This run uses the IHP SG13G2 PDK with a modified .lib file. The gates' delay, capacitance and power values were changed, so the results differ from those of the original IHP SG13G2. The other PDK files (.lef, .gds, wire RC) are unchanged.

==> src/rtl/stream_mux_arb.sv <==
// stream_mux_arb: M-to-1 valid/ready stream mux with round-robin or fixed-priority arbitration, 1-cycle registered output.
// Backpressure: while out_valid && !out_ready the output register holds and no input is granted.
module stream_mux_arb #(
    parameter int N = 8,
    parameter int M = 4,
    localparam int SELW = $clog2(M)
) (
    input  logic              clk,
    input  logic              rst_n,
    input  logic [M*N-1:0]    in_data,
    input  logic [M-1:0]      in_valid,
    output logic [M-1:0]      in_ready,
    input  logic              mode,
    output logic [N-1:0]      out_data,
    output logic              out_valid,
    input  logic              out_ready,
    output logic [SELW-1:0]   out_sel
);

    localparam logic [SELW-1:0] LAST = SELW'(M - 1);

    logic              load;
    logic              gnt_vld;
    logic              gnt_fire;
    logic [SELW-1:0]   gnt_idx;
    logic [SELW-1:0]   scan_idx;
    logic [N-1:0]      gnt_dat;

    logic [SELW-1:0]   ptr_q, ptr_d;
    logic [SELW-1:0]   out_sel_q, out_sel_d;
    logic [N-1:0]      out_data_q, out_data_d;
    logic              out_valid_q, out_valid_d;

    assign load = rst_n & (~out_valid_q | out_ready);

    // Single wrap-around scan; fixed priority is just a scan that starts at 0.
    always_comb begin
        gnt_vld  = 1'b0;
        gnt_idx  = '0;
        scan_idx = mode ? '0 : ptr_q;
        for (int i = 0; i < M; i++) begin
            if (!gnt_vld && in_valid[scan_idx]) begin
                gnt_vld = 1'b1;
                gnt_idx = scan_idx;
            end
            scan_idx = (scan_idx == LAST) ? '0 : scan_idx + 1'b1;
        end
        gnt_dat = in_data[gnt_idx*N +: N];
    end

    assign gnt_fire = load & gnt_vld;

    always_comb begin
        in_ready = '0;
        if (gnt_fire) begin
            in_ready[gnt_idx] = 1'b1;
        end
    end

    always_comb begin
        ptr_d       = ptr_q;
        out_sel_d   = out_sel_q;
        out_data_d  = out_data_q;
        out_valid_d = out_valid_q;
        if (gnt_fire) begin
            ptr_d = (gnt_idx == LAST) ? '0 : gnt_idx + 1'b1;
        end
        if (load) begin
            out_valid_d = gnt_vld;
            if (gnt_vld) begin
                out_data_d = gnt_dat;
                out_sel_d  = gnt_idx;
            end
        end
    end

    always_ff @(posedge clk) begin
        if (!rst_n) begin
            ptr_q       <= '0;
            out_sel_q   <= '0;
            out_data_q  <= '0;
            out_valid_q <= 1'b0;
        end else begin
            ptr_q       <= ptr_d;
            out_sel_q   <= out_sel_d;
            out_data_q  <= out_data_d;
            out_valid_q <= out_valid_d;
        end
    end

    assign out_data  = out_data_q;
    assign out_valid = out_valid_q;
    assign out_sel   = out_sel_q;

endmodule

==> config.mk <==
export PLATFORM = ihp-sg13g2
export DESIGN_NAME = stream_mux_arb
export DESIGN_NICKNAME = d
export VERILOG_FILES = /design/src/rtl/stream_mux_arb.sv
export SDC_FILE = /design/constraint.sdc
export NUM_CORES = 1
export LEC_CHECK = 0
export BUFFER_PORTS_ARGS = -buffer_cell sg13g2_buf_4
export CORE_UTILIZATION = 46
export CTS_CLUSTER_DIAMETER = 60
export CTS_CLUSTER_SIZE = 6
export DETAILED_ROUTE_END_ITERATION = 7
export LIB_FILES = /design/modified/sg13g2_stdcell_typ_1p20V_25C.lib
export PLACE_DENSITY = 0.77
export SYNTH_ARGS = -nofsm -noshare
export SYNTH_HDL_FRONTEND = slang
export SYNTH_SLANG_ARGS = --single-unit
==> constraint.sdc <==
create_clock -name clk -period 1.65 [get_ports clk]
set_input_delay 0.2475 -clock clk [delete_from_list [all_inputs] [get_ports clk]]
set_output_delay 0.2475 -clock clk [all_outputs]
set_load 0.05 [all_outputs]
==> ihp-sg13g2_excerpts/config.mk <==
# Some lines of ihp-sg13g2/config.mk
# A value set with ?= is a default, which the design's own settings replace.
export DONT_USE_CELLS += \
sg13g2_lgcp_1 \
sg13g2_sighold \
sg13g2_slgcp_1 \
sg13g2_dfrbp_2
export MIN_ROUTING_LAYER    ?= Metal2
export MAX_ROUTING_LAYER    ?= Metal5
==> ihp-sg13g2_excerpts/tech.lef <==
# Some lines of ihp-sg13g2/lef/sg13g2_tech.lef
LAYER Metal1
  TYPE ROUTING ;
  DIRECTION HORIZONTAL ;
  PITCH 0.42 ;
  WIDTH 0.16 ;
END Metal1
LAYER Metal2
  TYPE ROUTING ;
  DIRECTION VERTICAL ;
  PITCH 0.48 ;
  WIDTH 0.20 ;
END Metal2
LAYER Metal3
  TYPE ROUTING ;
  DIRECTION HORIZONTAL ;
  PITCH 0.42 ;
  WIDTH 0.20 ;
END Metal3
LAYER Metal4
  TYPE ROUTING ;
  DIRECTION VERTICAL ;
  PITCH 0.48 ;
  WIDTH 0.20 ;
END Metal4
LAYER Metal5
  TYPE ROUTING ;
  DIRECTION HORIZONTAL ;
  PITCH 0.42 ;
  WIDTH 0.20 ;
END Metal5
# Some lines of ihp-sg13g2/lef/sg13g2_stdcell.lef
SITE CoreSite
  CLASS CORE ;
  SIZE 0.48 BY 3.78 ;
END CoreSite
==> ihp-sg13g2_excerpts/setRC.tcl <==
# Some lines of ihp-sg13g2/setRC.tcl
# kohm/um and pF/um, for estimates until the routed wires are extracted.
set_layer_rc -layer Metal2 -resistance 2.53519E-03 -capacitance 1.69121E-04
set_layer_rc -layer Metal3 -resistance 1.54329E-03 -capacitance 1.82832E-04
set_layer_rc -layer Metal4 -resistance 6.31424E-04 -capacitance 1.66454E-04
set_layer_rc -layer Metal5 -resistance 6.84051E-04 -capacitance 8.57431E-05
set_wire_rc -signal -resistance 2.07259E-03 -capacitance 1.73072E-04
set_wire_rc -clock -resistance 2.48603E-03 -capacitance 1.44812E-04
==> ihp-sg13g2_excerpts/modified/cells.lib <==
/* Modified .lib (not the original IHP SG13G2 values) */
/* Excerpt of the modified library that the flow read. It holds, for a selection of cell families,
   the type with the most total area after synthesis of the first run. It also covers part of the
   worst setup path after layout of the first run. Some of that path's arcs have their delay table,
   with only the index points near the path's slews and loads. The other tables are samples, cut to
   their first index points. Other cells, attributes and tables are omitted. */
/* /design/modified/sg13g2_stdcell_typ_1p20V_25C.lib (modified) */
library (sg13g2_stdcell_typ_1p20V_25C) {
  delay_model : table_lookup;
  capacitive_load_unit (1,pf);
  leakage_power_unit : "1pW";
  time_unit : "1ns";
  voltage_unit : "1V";
  nom_voltage : 1.2;
  power_lut_template (POWER_7x7ds1) {
    variable_1 : input_transition_time;
    variable_2 : total_output_net_capacitance;
  }
  lu_table_template (TIMING_DELAY_7x7ds1) {
    variable_1 : input_net_transition;
    variable_2 : total_output_net_capacitance;
  }
  power_lut_template (passive_POWER_7x1ds1) {
    variable_1 : input_transition_time;
  }
  cell (sg13g2_a21oi_1) {
    area : 9.072;
    pin (Y) {
      direction : "output";
      function : "!((A1*A2)+B1)";
      timing () {
        related_pin : "A2";
        timing_sense : negative_unate;
        timing_type : combinational;
        cell_rise (TIMING_DELAY_7x7ds1) {
          index_1 ("0.0966, 0.174");
          index_2 ("0.001, 0.0234");
          values ( \
            "0.0739808, 0.195477", \
            "0.089121, 0.220254" \
          );
        }
      }
    }
    pin (A1) {
      direction : "input";
      capacitance : 0.00247141;
    }
    pin (A2) {
      direction : "input";
      capacitance : 0.00250058;
    }
    pin (B1) {
      direction : "input";
      capacitance : 0.0023602;
    }
  }
  cell (sg13g2_a221oi_1) {
    area : 14.5152;
    cell_leakage_power : 198.899;
    pin (Y) {
      direction : "output";
      function : "!((A1*A2)+(B1*B2)+C1)";
      internal_power () {
        related_pin : "C1";
        rise_power (POWER_7x7ds1) {
          index_1 ("0.0186, 0.0966");
          index_2 ("0.001, 0.0234");
          values ( \
            "0.00386995, 0.00419442", \
            "0.00372116, 0.00394626" \
          );
        }
      }
    }
    pin (A1) {
      direction : "input";
      capacitance : 0.00243257;
    }
    pin (A2) {
      direction : "input";
      capacitance : 0.00246203;
    }
    pin (B1) {
      direction : "input";
      capacitance : 0.00239811;
    }
    pin (B2) {
      direction : "input";
      capacitance : 0.00247688;
    }
    pin (C1) {
      direction : "input";
      capacitance : 0.00234184;
    }
  }
  cell (sg13g2_and2_1) {
    area : 9.072;
    cell_leakage_power : 184.397;
    pin (X) {
      direction : "output";
      function : "(A*B)";
    }
    pin (A) {
      direction : "input";
      capacitance : 0.00256799;
    }
    pin (B) {
      direction : "input";
      capacitance : 0.00256148;
    }
  }
  cell (sg13g2_and2_2) {
    area : 10.8864;
    pin (X) {
      direction : "output";
      function : "(A*B)";
      timing () {
        related_pin : "A";
        timing_sense : positive_unate;
        timing_type : combinational;
        cell_fall (TIMING_DELAY_7x7ds1) {
          index_1 ("0.0966, 0.174, 0.3294");
          index_2 ("0.001, 0.0468, 0.078");
          values ( \
            "0.114344, 0.183383, 0.221053", \
            "0.14209, 0.213294, 0.250898", \
            "0.18248, 0.258697, 0.296739" \
          );
        }
      }
    }
    pin (A) {
      direction : "input";
      capacitance : 0.00256403;
    }
    pin (B) {
      direction : "input";
      capacitance : 0.00257875;
    }
  }
  cell (sg13g2_buf_1) {
    area : 7.2576;
    cell_leakage_power : 197.467;
    pin (X) {
      direction : "output";
      function : "A";
    }
    pin (A) {
      direction : "input";
      capacitance : 0.00212759;
    }
  }
  cell (sg13g2_buf_2) {
    area : 9.072;
    pin (X) {
      direction : "output";
      function : "A";
      timing () {
        related_pin : "A";
        timing_sense : positive_unate;
        timing_type : combinational;
        cell_rise (TIMING_DELAY_7x7ds1) {
          index_1 ("0.0186, 0.0966");
          index_2 ("0.001, 0.0468");
          values ( \
            "0.0633572, 0.142608", \
            "0.105664, 0.186137" \
          );
        }
      }
    }
    pin (A) {
      direction : "input";
      capacitance : 0.0024621;
    }
  }
  cell (sg13g2_dfrbpq_1) {
    area : 48.9888;
    cell_leakage_power : 862.772;
    pin (Q) {
      direction : "output";
      function : "IQ";
    }
    pin (CLK) {
      direction : "input";
      capacitance : 0.00199417;
      internal_power () {
        rise_power (passive_POWER_7x1ds1) {
          index_1 ("0.0186, 0.0966");
          values ( \
            "0.0165702, 0.0159907" \
          );
        }
      }
    }
    pin (D) {
      direction : "input";
      capacitance : 0.00102213;
    }
    pin (RESET_B) {
      direction : "input";
      capacitance : 0.0036624;
    }
    ff (IQ,IQN) {
      clear : "RESET_B'";
      clocked_on : "CLK";
      next_state : "D";
    }
  }
  cell (sg13g2_dfrbpq_2) {
    area : 50.8032;
    pin (Q) {
      direction : "output";
      function : "IQ";
      timing () {
        related_pin : "CLK";
        timing_sense : non_unate;
        timing_type : rising_edge;
        cell_rise (TIMING_DELAY_7x7ds1) {
          index_1 ("0.0186, 0.0966");
          index_2 ("0.001, 0.0468");
          values ( \
            "0.194276, 0.277524", \
            "0.237832, 0.321071" \
          );
        }
      }
    }
    pin (CLK) {
      direction : "input";
      capacitance : 0.00200092;
    }
    pin (D) {
      direction : "input";
      capacitance : 0.00102476;
    }
    pin (RESET_B) {
      direction : "input";
      capacitance : 0.00369412;
    }
    ff (IQ,IQN) {
      clear : "RESET_B'";
      clocked_on : "CLK";
      next_state : "D";
    }
  }
  cell (sg13g2_inv_1) {
    area : 5.4432;
    cell_leakage_power : 72.4537;
    pin (Y) {
      direction : "output";
      function : "!(A)";
      timing () {
        related_pin : "A";
        timing_sense : negative_unate;
        timing_type : combinational;
        cell_rise (TIMING_DELAY_7x7ds1) {
          index_1 ("0.0186, 0.0966, 0.174");
          index_2 ("0.001, 0.0234, 0.039");
          values ( \
            "0.0230325, 0.0950845, 0.143513", \
            "0.0446134, 0.142664, 0.193023", \
            "0.0553944, 0.180354, 0.236585" \
          );
        }
      }
    }
    pin (A) {
      direction : "input";
      capacitance : 0.00252336;
    }
  }
  cell (sg13g2_mux2_1) {
    area : 18.144;
    cell_leakage_power : 401.533;
    pin (X) {
      direction : "output";
      function : "(!S*A0)+(S*A1)";
      timing () {
        related_pin : "A0";
        timing_sense : positive_unate;
        timing_type : combinational;
        cell_rise (TIMING_DELAY_7x7ds1) {
          index_1 ("0.0186, 0.0966, 0.174");
          index_2 ("0.001, 0.0234");
          values ( \
            "0.113533, 0.215019", \
            "0.164568, 0.266532", \
            "0.199297, 0.302544" \
          );
        }
      }
      internal_power () {
        related_pin : "S";
        rise_power (POWER_7x7ds1) {
          index_1 ("0.0186, 0.0966");
          index_2 ("0.001, 0.0234, 0.039");
          values ( \
            "0.0139782, 0.0145643, 0.0146067", \
            "0.0138376, 0.014394, 0.0144839" \
          );
        }
      }
    }
    pin (A0) {
      direction : "input";
      capacitance : 0.00205761;
    }
    pin (A1) {
      direction : "input";
      capacitance : 0.00213461;
    }
    pin (S) {
      direction : "input";
      capacitance : 0.00373723;
    }
  }
  cell (sg13g2_nand2_1) {
    area : 7.2576;
    cell_leakage_power : 135.68;
    pin (Y) {
      direction : "output";
      function : "!(A*B)";
    }
    pin (A) {
      direction : "input";
      capacitance : 0.00323224;
    }
    pin (B) {
      direction : "input";
      capacitance : 0.00333549;
    }
  }
  cell (sg13g2_nand3_1) {
    area : 9.072;
    pin (Y) {
      direction : "output";
      function : "!(A*B*C)";
      timing () {
        related_pin : "C";
        timing_sense : negative_unate;
        timing_type : combinational;
        cell_fall (TIMING_DELAY_7x7ds1) {
          index_1 ("0.0186, 0.0966");
          index_2 ("0.001, 0.0234");
          values ( \
            "0.0777255, 0.261818", \
            "0.112734, 0.304318" \
          );
        }
      }
    }
    pin (A) {
      direction : "input";
      capacitance : 0.00322534;
    }
    pin (B) {
      direction : "input";
      capacitance : 0.00337063;
    }
    pin (C) {
      direction : "input";
      capacitance : 0.00333667;
    }
  }
  cell (sg13g2_nor2_1) {
    area : 7.2576;
    cell_leakage_power : 78.7773;
    pin (Y) {
      direction : "output";
      function : "!(A+B)";
    }
    pin (A) {
      direction : "input";
      capacitance : 0.00334475;
    }
    pin (B) {
      direction : "input";
      capacitance : 0.00321097;
    }
  }
  cell (sg13g2_nor2b_2) {
    area : 12.7008;
    pin (Y) {
      direction : "output";
      function : "!(A+!B_N)";
      timing () {
        related_pin : "B_N";
        timing_sense : positive_unate;
        timing_type : combinational;
        cell_rise (TIMING_DELAY_7x7ds1) {
          index_1 ("0.0186, 0.0966");
          index_2 ("0.001, 0.0468");
          values ( \
            "0.0997678, 0.271757", \
            "0.148062, 0.320201" \
          );
        }
      }
    }
    pin (A) {
      direction : "input";
      capacitance : 0.00623882;
    }
    pin (B_N) {
      direction : "input";
      capacitance : 0.00294852;
    }
  }
  cell (sg13g2_o21ai_1) {
    area : 9.072;
    cell_leakage_power : 153.234;
    pin (Y) {
      direction : "output";
      function : "!((A1+A2)*B1)";
      timing () {
        related_pin : "A1";
        timing_sense : negative_unate;
        timing_type : combinational;
        cell_rise (TIMING_DELAY_7x7ds1) {
          index_1 ("0.0186, 0.0966");
          index_2 ("0.001, 0.0234, 0.039");
          values ( \
            "0.0507995, 0.169957, 0.251548", \
            "0.0724647, 0.194584, 0.276391" \
          );
        }
      }
    }
    pin (A1) {
      direction : "input";
      capacitance : 0.00249495;
    }
    pin (A2) {
      direction : "input";
      capacitance : 0.00247204;
    }
    pin (B1) {
      direction : "input";
      capacitance : 0.00237513;
    }
  }
  cell (sg13g2_or3_1) {
    area : 12.7008;
    cell_leakage_power : 141.431;
    pin (X) {
      direction : "output";
      function : "(A+B+C)";
      timing () {
        related_pin : "A";
        timing_sense : positive_unate;
        timing_type : combinational;
        cell_rise (TIMING_DELAY_7x7ds1) {
          index_1 ("0.0186, 0.0966, 0.174");
          index_2 ("0.001, 0.0234, 0.039");
          values ( \
            "0.08586, 0.175822, 0.233956", \
            "0.140238, 0.230724, 0.288806", \
            "0.177208, 0.269147, 0.327177" \
          );
        }
      }
    }
    pin (A) {
      direction : "input";
      capacitance : 0.00207538;
    }
    pin (B) {
      direction : "input";
      capacitance : 0.0020221;
    }
    pin (C) {
      direction : "input";
      capacitance : 0.00192246;
    }
  }
  cell (sg13g2_tiehi) {
    area : 7.2576;
    cell_leakage_power : 61.5501;
    pin (L_HI) {
      direction : "output";
      function : "1";
    }
  }
  cell (sg13g2_xnor2_1) {
    area : 14.5152;
    cell_leakage_power : 245.406;
    pin (Y) {
      direction : "output";
      function : "!(A^B)";
      timing () {
        related_pin : "A";
        timing_sense : non_unate;
        timing_type : combinational;
        cell_rise (TIMING_DELAY_7x7ds1) {
          index_1 ("0.0186, 0.0966");
          index_2 ("0.001, 0.0234, 0.039");
          values ( \
            "0.0516763, 0.177094, 0.26253", \
            "0.0778409, 0.207654, 0.293435" \
          );
        }
      }
    }
    pin (A) {
      direction : "input";
      capacitance : 0.00410391;
    }
    pin (B) {
      direction : "input";
      capacitance : 0.00371447;
    }
  }
}
(results with the modified .lib)
The excerpt's cells in the synthesized netlist of the first run
- instances and area (cell type ; count ; area of all instances (µm²)):
    dfrbpq_1 ; 13 ; 636.9
    mux2_1 ; 16 ; 290.3
    a221oi_1 ; 12 ; 174.2
    o21ai_1 ; 14 ; 127.0
    nand2_1 ; 15 ; 108.9
    inv_1 ; 18 ; 98.0
    nand3_1 ; 9 ; 81.6
    nor2_1 ; 10 ; 72.6
    a21oi_1 ; 7 ; 63.5
    buf_1 ; 7 ; 50.8
    and2_1 ; 3 ; 27.2
    buf_2 ; 2 ; 18.1
    xnor2_1 ; 1 ; 14.5
    nor2b_2 ; 1 ; 12.7
    or3_1 ; 1 ; 12.7
    tiehi ; 1 ; 7.3
    types not in the excerpt (12) ; 45 ; 509.8
    total ; 175 ; 2306.0

Worst setup path after layout of the first run, arc by arc
With extracted wires. A load is pins plus wire; the timer also models wire resistance, so a delay can differ from the table's value at that load.
- path kind: register to output
- clock arrival at the launching flip-flop: 0.1880 ns
- arc by arc (cell type ; timing arc ; edges ; input wire delay (ns) ; input transition (ns) ; fanout ; load (pF) ; arc delay (ns)):
    dfrbpq_2 ; CLK->Q ; rise->rise ; 0.0000 ; 0.0461 ; 4 ; 0.0200 ; 0.2441
    nor2b_2 ; B_N->Y ; rise->rise ; 0.0004 ; 0.0614 ; 3 ; 0.0130 ; 0.1713
    buf_2 ; A->X ; rise->rise ; 0.0000 ; 0.0917 ; 6 ; 0.0272 ; 0.1487
    nand3_1 ; C->Y ; rise->fall ; 0.0002 ; 0.0748 ; 1 ; 0.0041 ; 0.1295
    a21oi_1 ; A2->Y ; fall->rise ; 0.0000 ; 0.1013 ; 1 ; 0.0056 ; 0.1001
    a22oi_1 ; B1->Y ; rise->fall ; 0.0001 ; 0.0687 ; 3 ; 0.0163 ; 0.1107
    and2_2 ; A->X ; fall->fall ; 0.0002 ; 0.1094 ; 4 ; 0.0229 ; 0.1519
    nor4_2 ; D->Y ; fall->rise ; 0.0002 ; 0.0535 ; 1 ; 0.0062 ; 0.1329
    buf_4 ; A->X ; rise->rise ; 0.0001 ; 0.1502 ; 1 ; 0.0537 ; 0.2004
- arrival: 1.5796 ns
- required time: 1.4025 ns
- slack: -0.1771 ns

(results with the modified .lib)
==> results.toml, run 1 <==
[critical_path]
critPathCaptureType = "output pin"
r2r_end = "out_data[1]$_SDFFE_PN0P_"
crit_chain = "nor2b_2 -> buf_2 -> nand3_1 -> a21oi_1 -> a22oi_1 -> and2_2 -> nor4_2 -> buf_4"
rrSetupSlack_ns = -0.06
critical_path_required_ns = 1.40
slowest_stage = "dfrbpq_2"
crit-reg2reg-launch = "ptr_q[0]$_SDFFE_PN0P_"
start_kind = "flip-flop"
reg2reg_depth = 10
criticalPathCategory = "reg -> out"
cp_max_fo = 6
slowest_delay_ns = 0.24
crit_arrival_ns = 1.58

[timing]
drv_slew = 0
finalClockSkew_ns = 0.00470
setup_viol = 12
worst_pin_slew_ns = 0.198
max_freq_ghz = 0.547
fin_ws_ns = -0.177
period_share = 1.11
finalCriticalPeriod_ns = 1.83
drv_fanout = 0
fin_worst_hold_slack_ns = 0.226
slew_headroom = 0.921
hold_viol_final = 0
rsz0062_at_grt = "yes"

[clock_tree]
cts.sink_count = 13
cts_root_buf = "buf_4"
clkTransAtPathRegs_ns = 0.05
tritoncts = "built"
numCtsBuffers = 3
clockBufferDepth = 2
clk_latency_ns = 0.19
htree_levels = 1
cts_hold_buf = 0

[die]
die-area_um2 = 11200
start_util = 0.484
io_pins = 55
die_w_um = 106
core_um2 = 4770
well_tap_count = 0
die_height_um = 106
rows = 18

[logic_synthesis]
post-synth-top-count-cell = "inv_1"
yosysTopAreaCellShare = 0.276
synthCells = 175
synthXorXnorAreaFrac = 0.00629
ys.flop_type = "dfrbpq_1"
synth_area_um2 = 2310
ys_seq_elements = 13
synthSimpleGateAreaFrac = 0.284
synth_warnings = 1
synth_comb_area_leader = "simple AND/OR/NAND/NOR gates"
synth_common_cells = "inv_1 (18), mux2_1 (16), nand2_1 (15)"
synth-compound-area-share = 0.212
muxShareOfSynthArea = 0.126
synth.distinct_cells = 28
synth_top_area_cell = "dfrbpq_1"
ys_seq_area_frac = 0.276
synth_area_leaders = "dfrbpq_1 (28%), mux2_1 (13%), a221oi_1 (7.6%)"
syn_area_per_cell_um2 = 13.2

[grt]
grtUsageTotal = 0.0801
grt_pass1_wl_mm = 10.1
gr-max-usage-layer = "Metal2"
grt_pass1_vias = 1590
use_metal2 = 0.216
antenna_found_initial = 0
grt.overflow.total = 0
grt_max_degree = 9
metal3_usage = 0.117
metal4_usage = 0

[place]
placed_area_um2 = 3370
gp_congestion = 0.516
dp.final_hpwl_mm = 5.39
numPortBuffers = 54

[min_path]
hp-class = "in -> reg"
min_to = "out_data[5]$_SDFFE_PN0P_"
hp-start = "rst_n"
whs_path_depth = 3

[flow_run]
max_cap_viol_count = 0

[routing]
drc = 0
drt-wirelength-per-cell_um = 23.1
postRouteAntennaNets = 0
vias = 1620
drtPass1Iterations = 4
via_per_inst = 5.81
initialDrtViolationCount = 146
wirelength_mm = 6.44

[cells_and_area]
multi_input_area_um2 = 1520
fin_area_um2 = 3620
drive_above_1_share = 0.305
layout.nets = 320
area_delta_synth_final_pct = 57.1
regArea_um2 = 640
nFillCells = 218
diodes = 0

[pwr]
leakagePower_uw = 0.142
power.density_nw_per_um2 = 453
ir_drop_uv = 3410

[run_status]
violations = "negative setup slack"
status = "finished with violations"
-- metrics by stage --
stage | setup slack, ns | utilization | power [µW] | std cells | setup TNS [ns]
2_1_floorplan | -0.293 | - | 1210 | 187 | -1.19
5_1_grt | -0.334 | 0.760 | 1710 | 279 | -2.55
3_5_place_dp | -0.0701 | 0.707 | 1430 | 261 | -0.395
6_report | -0.177 | 0.760 | 1640 | 279 | -0.973
3_3_place_gp | -0.0528 | 0.707 | 1410 | 261 | -0.104
4_1_cts | -0.165 | 0.738 | 1590 | 275 | -1.10
-- layout by cell type (no fill, tap or decap), drive strengths merged --
cell type / synthesis / layout
or2: 1 / 1
dfrbpq: 13 / 13
a22oi: 2 / 2
xnor2: 1 / 1
nor2b: 8 / 8
and2: 3 / 3
a21oi: 7 / 7
nand2: 15 / 15
nor4: 2 / 2
nor3: 1 / 1
inv: 18 / 18
a21o: 8 / 8
nand3: 9 / 9
mux2: 16 / 16
nand3b: 4 / 4
buf: 11 / 103
nor2: 11 / 11
o21ai: 14 / 14
or3: 1 / 1
nand4: 9 / 9
tiehi: 1 / 13
and3: 1 / 1
nand2b: 7 / 7
a221oi: 12 / 12
-- final cells by class --
cell class                      instances  area share
Inverter                               18      0.0270
Timing Repair Buffer                   99       0.338
Clock buffer                            4      0.0140
Tie cell                               13      0.0260
Sequential cell                        13       0.177
Multi-Input combinational cell        132       0.418
-- layer usage --
metal	vias to the layer above	part of all wire	wire length, µm
Metal4	0	0.051	330
Metal1	836	-	-
Metal3	86	0.42	2720
Metal2	698	0.53	3390
Metal5	-	0	0
-- repair_timing --
item                       4_1_cts  5_1_grt
setup buffers                   10        7
pin swaps                        6       11
gates resized for setup          6       15
setup endpoints to repair       13       14
-- worst max-delay path by stage --
stage	from	end	slack [ns]
CTS	ptr_q[1]$_SDFFE_PN0P_	in_ready[2]	-0.17
global route	ptr_q[1]$_SDFFE_PN0P_	in_ready[1]	-0.33
detailed placement	mode	out_data[1]$_SDFFE_PN0P_	-0.07
global placement	ptr_q[0]$_SDFFE_PN0P_	out_data[2]$_SDFFE_PN0P_	-0.05
floorplan	ptr_q[0]$_SDFFE_PN0P_	in_ready[3]	-0.29
finish	ptr_q[0]$_SDFFE_PN0P_	in_ready[3]	-0.18
-- flip-flops by register name, indices dropped and copies added (netlist names) --
name / cells
out_sel: 2
out_valid: 1
out_data: 8
ptr_q: 2
-- worst max-delay path: cells and delay by family (launching register included) --
| kind | cells | cell delay [ns] |
|---|---|---|
| flops | 1 | 0.24 |
| simple gates | 4 | 0.58 |
| compound gates | 2 | 0.21 |
| buf+inv | 2 | 0.35 |
-- cells by family after synthesis --
logic type	after synthesis
buffers and inverters	29
AND/OR/NAND/NOR	72
XOR/XNOR	1
AO/OA/AOI/OAI	43
flip-flops	13
multiplexers	16
other	1
-- where the power goes --
| group | switching (µW) | internal [µW] |
|---|---|---|
| Combinational | 338 | 387 |
| Sequential | 31.3 | 753 |
| Clock | 57.2 | 74.3 |
Note: power is estimated with default switching activity, not from simulation.
==> inputs of run 2 (changes only) <==
CORE_UTILIZATION = 40   (was 46)
PLACE_DENSITY = 0.68   (was 0.77)
RECOVER_POWER = 50   (was unset)
(results with the modified .lib)
==> results.toml, run 2 (same netlist as run 1, synthesis figures left out) <==
[run_status]
status = "finished with violations"
violations = "negative setup slack"

[die]
start_util = 0.426
die_w_um = 111
die-area_um2 = 12300
io_pins = 55
die_height_um = 111
well_tap_count = 0
rows = 19
core_um2 = 5410

[timing]
rsz0062_at_grt = "yes"
hold_viol_final = 0
drv_fanout = 0
max_freq_ghz = 0.547
slew_headroom = 0.900
drv_slew = 0
setup_viol = 12
fin_setup_tns_ns = -1.22
finalCriticalPeriod_ns = 1.83
finalClockSkew_ns = 0.00174
worst_pin_slew_ns = 0.250
period_share = 1.11
fin_ws_ns = -0.180

[routing]
drt-metal2-wl_mm = 3.17
wl_metal3_mm = 2.86
vias = 1607
postRouteAntennaNets = 0
drt-wirelength-per-cell_um = 22.6
drc = 0
via_per_inst = 5.80
wl_metal4_um = 232
drtPass1Iterations = 4
initialDrtViolationCount = 112
wirelength_mm = 6.26

[cells_and_area]
layout.nets = 318
area_delta_synth_final_pct = 54.8
final_util = 0.659
final_cell_mix = "buf_4 (50), buf_1 (38), inv_1 (18)"
layout_commonest_cell = "buf_4"
diodes = 0
nFillCells = 281
drive_above_1_share = 0.278
largest_reg_flops = 8

[critical_path]
criticalPathCategory = "reg -> out"
crit_arrival_ns = 1.58
critical_path_required_ns = 1.40
start_kind = "flip-flop"
cp_max_fo = 4
critPathCaptureType = "output pin"

[grt]
grtUsageTotal = 0.0715
grt.overflow.total = 0
grt_pass1_vias = 1625
grt_pass1_wl_mm = 10.1
antenna_found_initial = 0
grt_max_degree = 9

[place]
gp_congestion = 0.534
dpl_worst_slack_ns = -0.103
numPortBuffers = 54
dp.final_hpwl_mm = 5.19

[clock_tree]
clockBufferDepth = 2
clk_latency_ns = 0.19
numCtsBuffers = 3
htree_levels = 1
tritoncts = "built"
clkTransAtPathRegs_ns = 0.05
cts_root_buf = "buf_4"
cts.sink_count = 13

[min_path]
hp-class = "in -> reg"

[pwr]
power.density_nw_per_um2 = 456
ir_drop_uv = 10700
leakagePower_uw = 0.184

[flow_run]
max_cap_viol_count = 0
run 2: changes by cell type in the layout (fill, tap and decap cells not counted), moves of 2 or more:
cell,change
buf_4,-6
nand2_2,-3
nand2_1,+3
buf_1,+2
run 2: area by class of cell:
type,instances,area [µm²],share of cell area
multi-input cells,132,1500,0.420
tie cells,13,94.3,0.0264
repair buffers,97,1180,0.332
clock buffers,4,50.8,0.0142
flip-flops and latches,13,640,0.179
inverters,18,98.0,0.0275
run 2: path summary, 6_finish.rpt:
path / end / cells past startpoint / from / slack (ns)
hold reg to reg: out_sel[1]$_SDFFE_PN0P_ / 2 / out_sel[1]$_SDFFE_PN0P_ / 0.36
hold / removal: ptr_q[1]$_SDFFE_PN0P_ / 3 / rst_n / 0.26
setup reg to reg: out_data[0]$_SDFFE_PN0P_ / 9 / ptr_q[0]$_SDFFE_PN0P_ / -0.10
setup / recovery: in_ready[3] / 7 / ptr_q[0]$_SDFFE_PN0P_ / -0.18
run 2: worst max-delay path: stages, from the launching register on:
cell and delay, ns:
dfrbpq_2 0.23, nor2b_2 0.16, mux2_1 0.28, o21ai_1 0.10, a221oi_1 0.09, buf_2 0.13
nor4_2 0.18, buf_4 0.21
run 2: repair_timing:
item	4_1_cts	5_1_grt
gates resized for setup	13	5
setup buffers	10	3
pin swaps	7	5
setup endpoints to repair	12	13
gates cloned	0	0
endpoints found under the hold margin	0	0
hold buffers	0	0
run 2: report_power, final:
| part | internal, µW | total [µW] | switching, µW |
|---|---|---|---|
| clock network | 74.2 | 130 | 55.7 |
| registers | 753 | 779 | 26.2 |
| logic | 382 | 719 | 337 |
| total | 1210 | 1630 | 419 |
run 2: per-layer routing:
metal / GRT usage / vias up / part of all wire
Metal1: - / 830 / -
Metal2: 0.182 / 723 / 0.51
Metal3: 0.113 / 54 / 0.46
Metal4: 0 / 0 / 0.037
Metal5: 0 / - / 0
run 2: stage by stage:
| step | instances | total power [µW] | cell area (µm²) | hold slack [ns] |
|---|---|---|---|---|
| after floorplan | 187 | 1210 | 2490 | 0.407 |
| after global placement | 261 | 1410 | 3370 | 0.340 |
| after detailed placement | 261 | 1420 | 3370 | 0.345 |
| after CTS | 275 | 1610 | 3560 | 0.257 |
| after global routing | 277 | 1700 | 3570 | 0.270 |
| final | 277 | 1630 | 3570 | 0.260 |
==> inputs of run 3 (changes only) <==
ABC_AREA = 1   (was unset)
PLACE_DENSITY = 0.71   (was 0.68)
(results with the modified .lib)
==> results.toml, run 3 <==
[run_status]
status = "finished with violations"
violations = "negative setup slack"

[clock_tree]
cts.sink_count = 13
clockBufferDepth = 2
htree_levels = 1
tritoncts = "built"
clk_latency_ns = 0.19
clkTransAtPathRegs_ns = 0.05
cts_hold_buf = 0
numCtsBuffers = 3
cts_root_buf = "buf_4"

[logic_synthesis]
synth.distinct_cells = 19
synth_top_area_cell = "dfrbpq_1"
synth_warnings = 1
post-synth-top-count-cell = "o21ai_1"
synthCells = 176
synth_area_um2 = 1990
ys_seq_elements = 13
synth_common_cells = "o21ai_1 (54), inv_1 (32), nand3_1 (17)"
ys_seq_area_frac = 0.320
synth_area_leaders = "dfrbpq_1 (32%), o21ai_1 (25%), inv_1 (8.8%)"
yosysTopAreaCellShare = 0.320
syn_area_per_cell_um2 = 11.3
ys.flop_type = "dfrbpq_1"

[routing]
drt-wirelength-per-cell_um = 19.1
via_per_inst = 5.21
postRouteAntennaNets = 0
vias = 1527
wirelength_mm = 5.61
initialDrtViolationCount = 90
drtPass1Iterations = 4
drc = 0

[critical_path]
crit-reg2reg-launch = "ptr_q[0]$_SDFFE_PN0P_"
reg2reg_depth = 15
slowest_stage = "dfrbpq_2"
rrSetupSlack_ns = -0.13
critPathCaptureType = "output pin"
cp_common_cell = "o21ai_1"
crit_chain = "nand2_2 -> buf_1 -> o21ai_1 -> nand2_2 -> o21ai_1 -> nor2_2 -> o21ai_1 -> buf_2 -> buf_4 -> buf_8 -> nor2_2 -> buf_8"
slowest_delay_ns = 0.28
start_kind = "flip-flop"
critical_path_required_ns = 1.40
crit_arrival_ns = 1.68
r2r_end = "out_data[6]$_SDFFE_PN0P_"
crit_path_start = "ptr_q[0]$_SDFFE_PN0P_"
criticalPathCategory = "reg -> out"
cp_max_fo = 5

[timing]
max_freq_ghz = 0.520
setup_viol = 13
drv_fanout = 0
finalClockSkew_ns = 0.00152
drv_slew = 0
rsz0062_at_grt = "yes"
worst_pin_slew_ns = 0.264
slew_headroom = 0.895
finalCriticalPeriod_ns = 1.92
hold_viol_final = 0
period_share = 1.17
fin_worst_hold_slack_ns = 0.256
fin_ws_ns = -0.274

[place]
dp.final_hpwl_mm = 4.69
gp_congestion = 0.473
numPortBuffers = 54

[cells_and_area]
drive_above_1_share = 0.300
final_cell_mix = "o21ai_1 (54), buf_1 (50), buf_4 (49)"
diodes = 0
layout.nets = 334
largest_reg_flops = 8
area_delta_synth_final_pct = 67.7
layout_commonest_cell = "o21ai_1"
final_util = 0.700

[flow_run]
max_cap_viol_count = 0

[die]
die_height_um = 106
die-area_um2 = 11100
io_pins = 55
core_um2 = 4770
well_tap_count = 0
start_util = 0.417
rows = 18
die_w_um = 106

[min_path]
hp-start = "rst_n"
whs_path_depth = 3
hp-class = "in -> reg"
min_to = "out_data[2]$_SDFFE_PN0P_"

[grt]
grt_pass1_wl_mm = 8.94
grt.overflow.total = 0
grtUsageTotal = 0.0714
antenna_found_initial = 0
grt_max_degree = 9
grt_pass1_vias = 1503

[pwr]
ir_drop_uv = 1880
power.density_nw_per_um2 = 454
leakagePower_uw = 0.152
run 3: worst max-delay path by stage:
stage	to	cells after the start
floorplan	in_ready[3]	11
CTS	in_ready[2]	11
global placement	out_data[7]$_SDFFE_PN0P_	15
finish	in_ready[3]	12
global route	in_ready[2]	9
detailed placement	out_data[7]$_SDFFE_PN0P_	15
run 3: what timing repair did:
item / 4_1_cts / 5_1_grt
resized for setup: 12 / 16
setup buffers: 13 / 10
pin swaps: 9 / 19
endpoints found under the setup margin: 9 / 16
run 3: cell type report:
| type | count | area [µm²] |
|---|---|---|
| fill | 247 | 1430 |
| timing repair buffer | 108 | 1240 |
| multi-input combinational | 118 | 1090 |
| sequential | 13 | 639 |
| inverter | 37 | 221 |
| tie | 13 | 94.3 |
| clock buffer | 4 | 50.8 |
run 3: stage by stage:
stage | power [µW] | std cells | worst slack [ns] | setup TNS, ns | cell area (µm²)
after floorplan | 1120 | 188 | -0.0323 | -0.0323 | 2090
after global placement | 1310 | 272 | -0.0664 | -0.336 | 3060
after detailed placement | 1320 | 272 | -0.191 | -1.42 | 3060
after CTS | 1490 | 287 | -0.197 | -1.13 | 3260
after global routing | 1600 | 293 | -0.415 | -4.08 | 3340
final | 1520 | 293 | -0.274 | -1.82 | 3340
run 3: routing by layer:
metal / share of wire / GRT usage / wire, µm / vias to the layer above
Metal1: - / - / - / 807
Metal2: 0.57 / 0.202 / 3180 / 660
Metal3: 0.38 / 0.0907 / 2100 / 60
Metal4: 0.057 / 0.00841 / 321 / 0
Metal5: 0 / 0 / 0 / -
run 3: logic make-up after synthesis:
logic type | synth area share
AO/OA/AOI/OAI | 0.299
flip-flops | 0.320
other | 0.00365
buffers and inverters | 0.152
AND/OR/NAND/NOR | 0.225
run 3: where the power goes:
part / internal [µW] / switching, µW / total, µW
Sequential: 752 / 21.1 / 773
Combinational: 283 / 330 / 613
Clock: 74.2 / 56.0 / 130
Total: 1110 / 407 / 1520
run 3: worst max-delay path: cells and delay by family, from the launching register on:
| family | cells | cell delay, ns |
|---|---|---|
| compound gates | 3 | 0.32 |
| buf+inv | 5 | 0.55 |
| simple gates | 4 | 0.34 |
| flops | 1 | 0.28 |
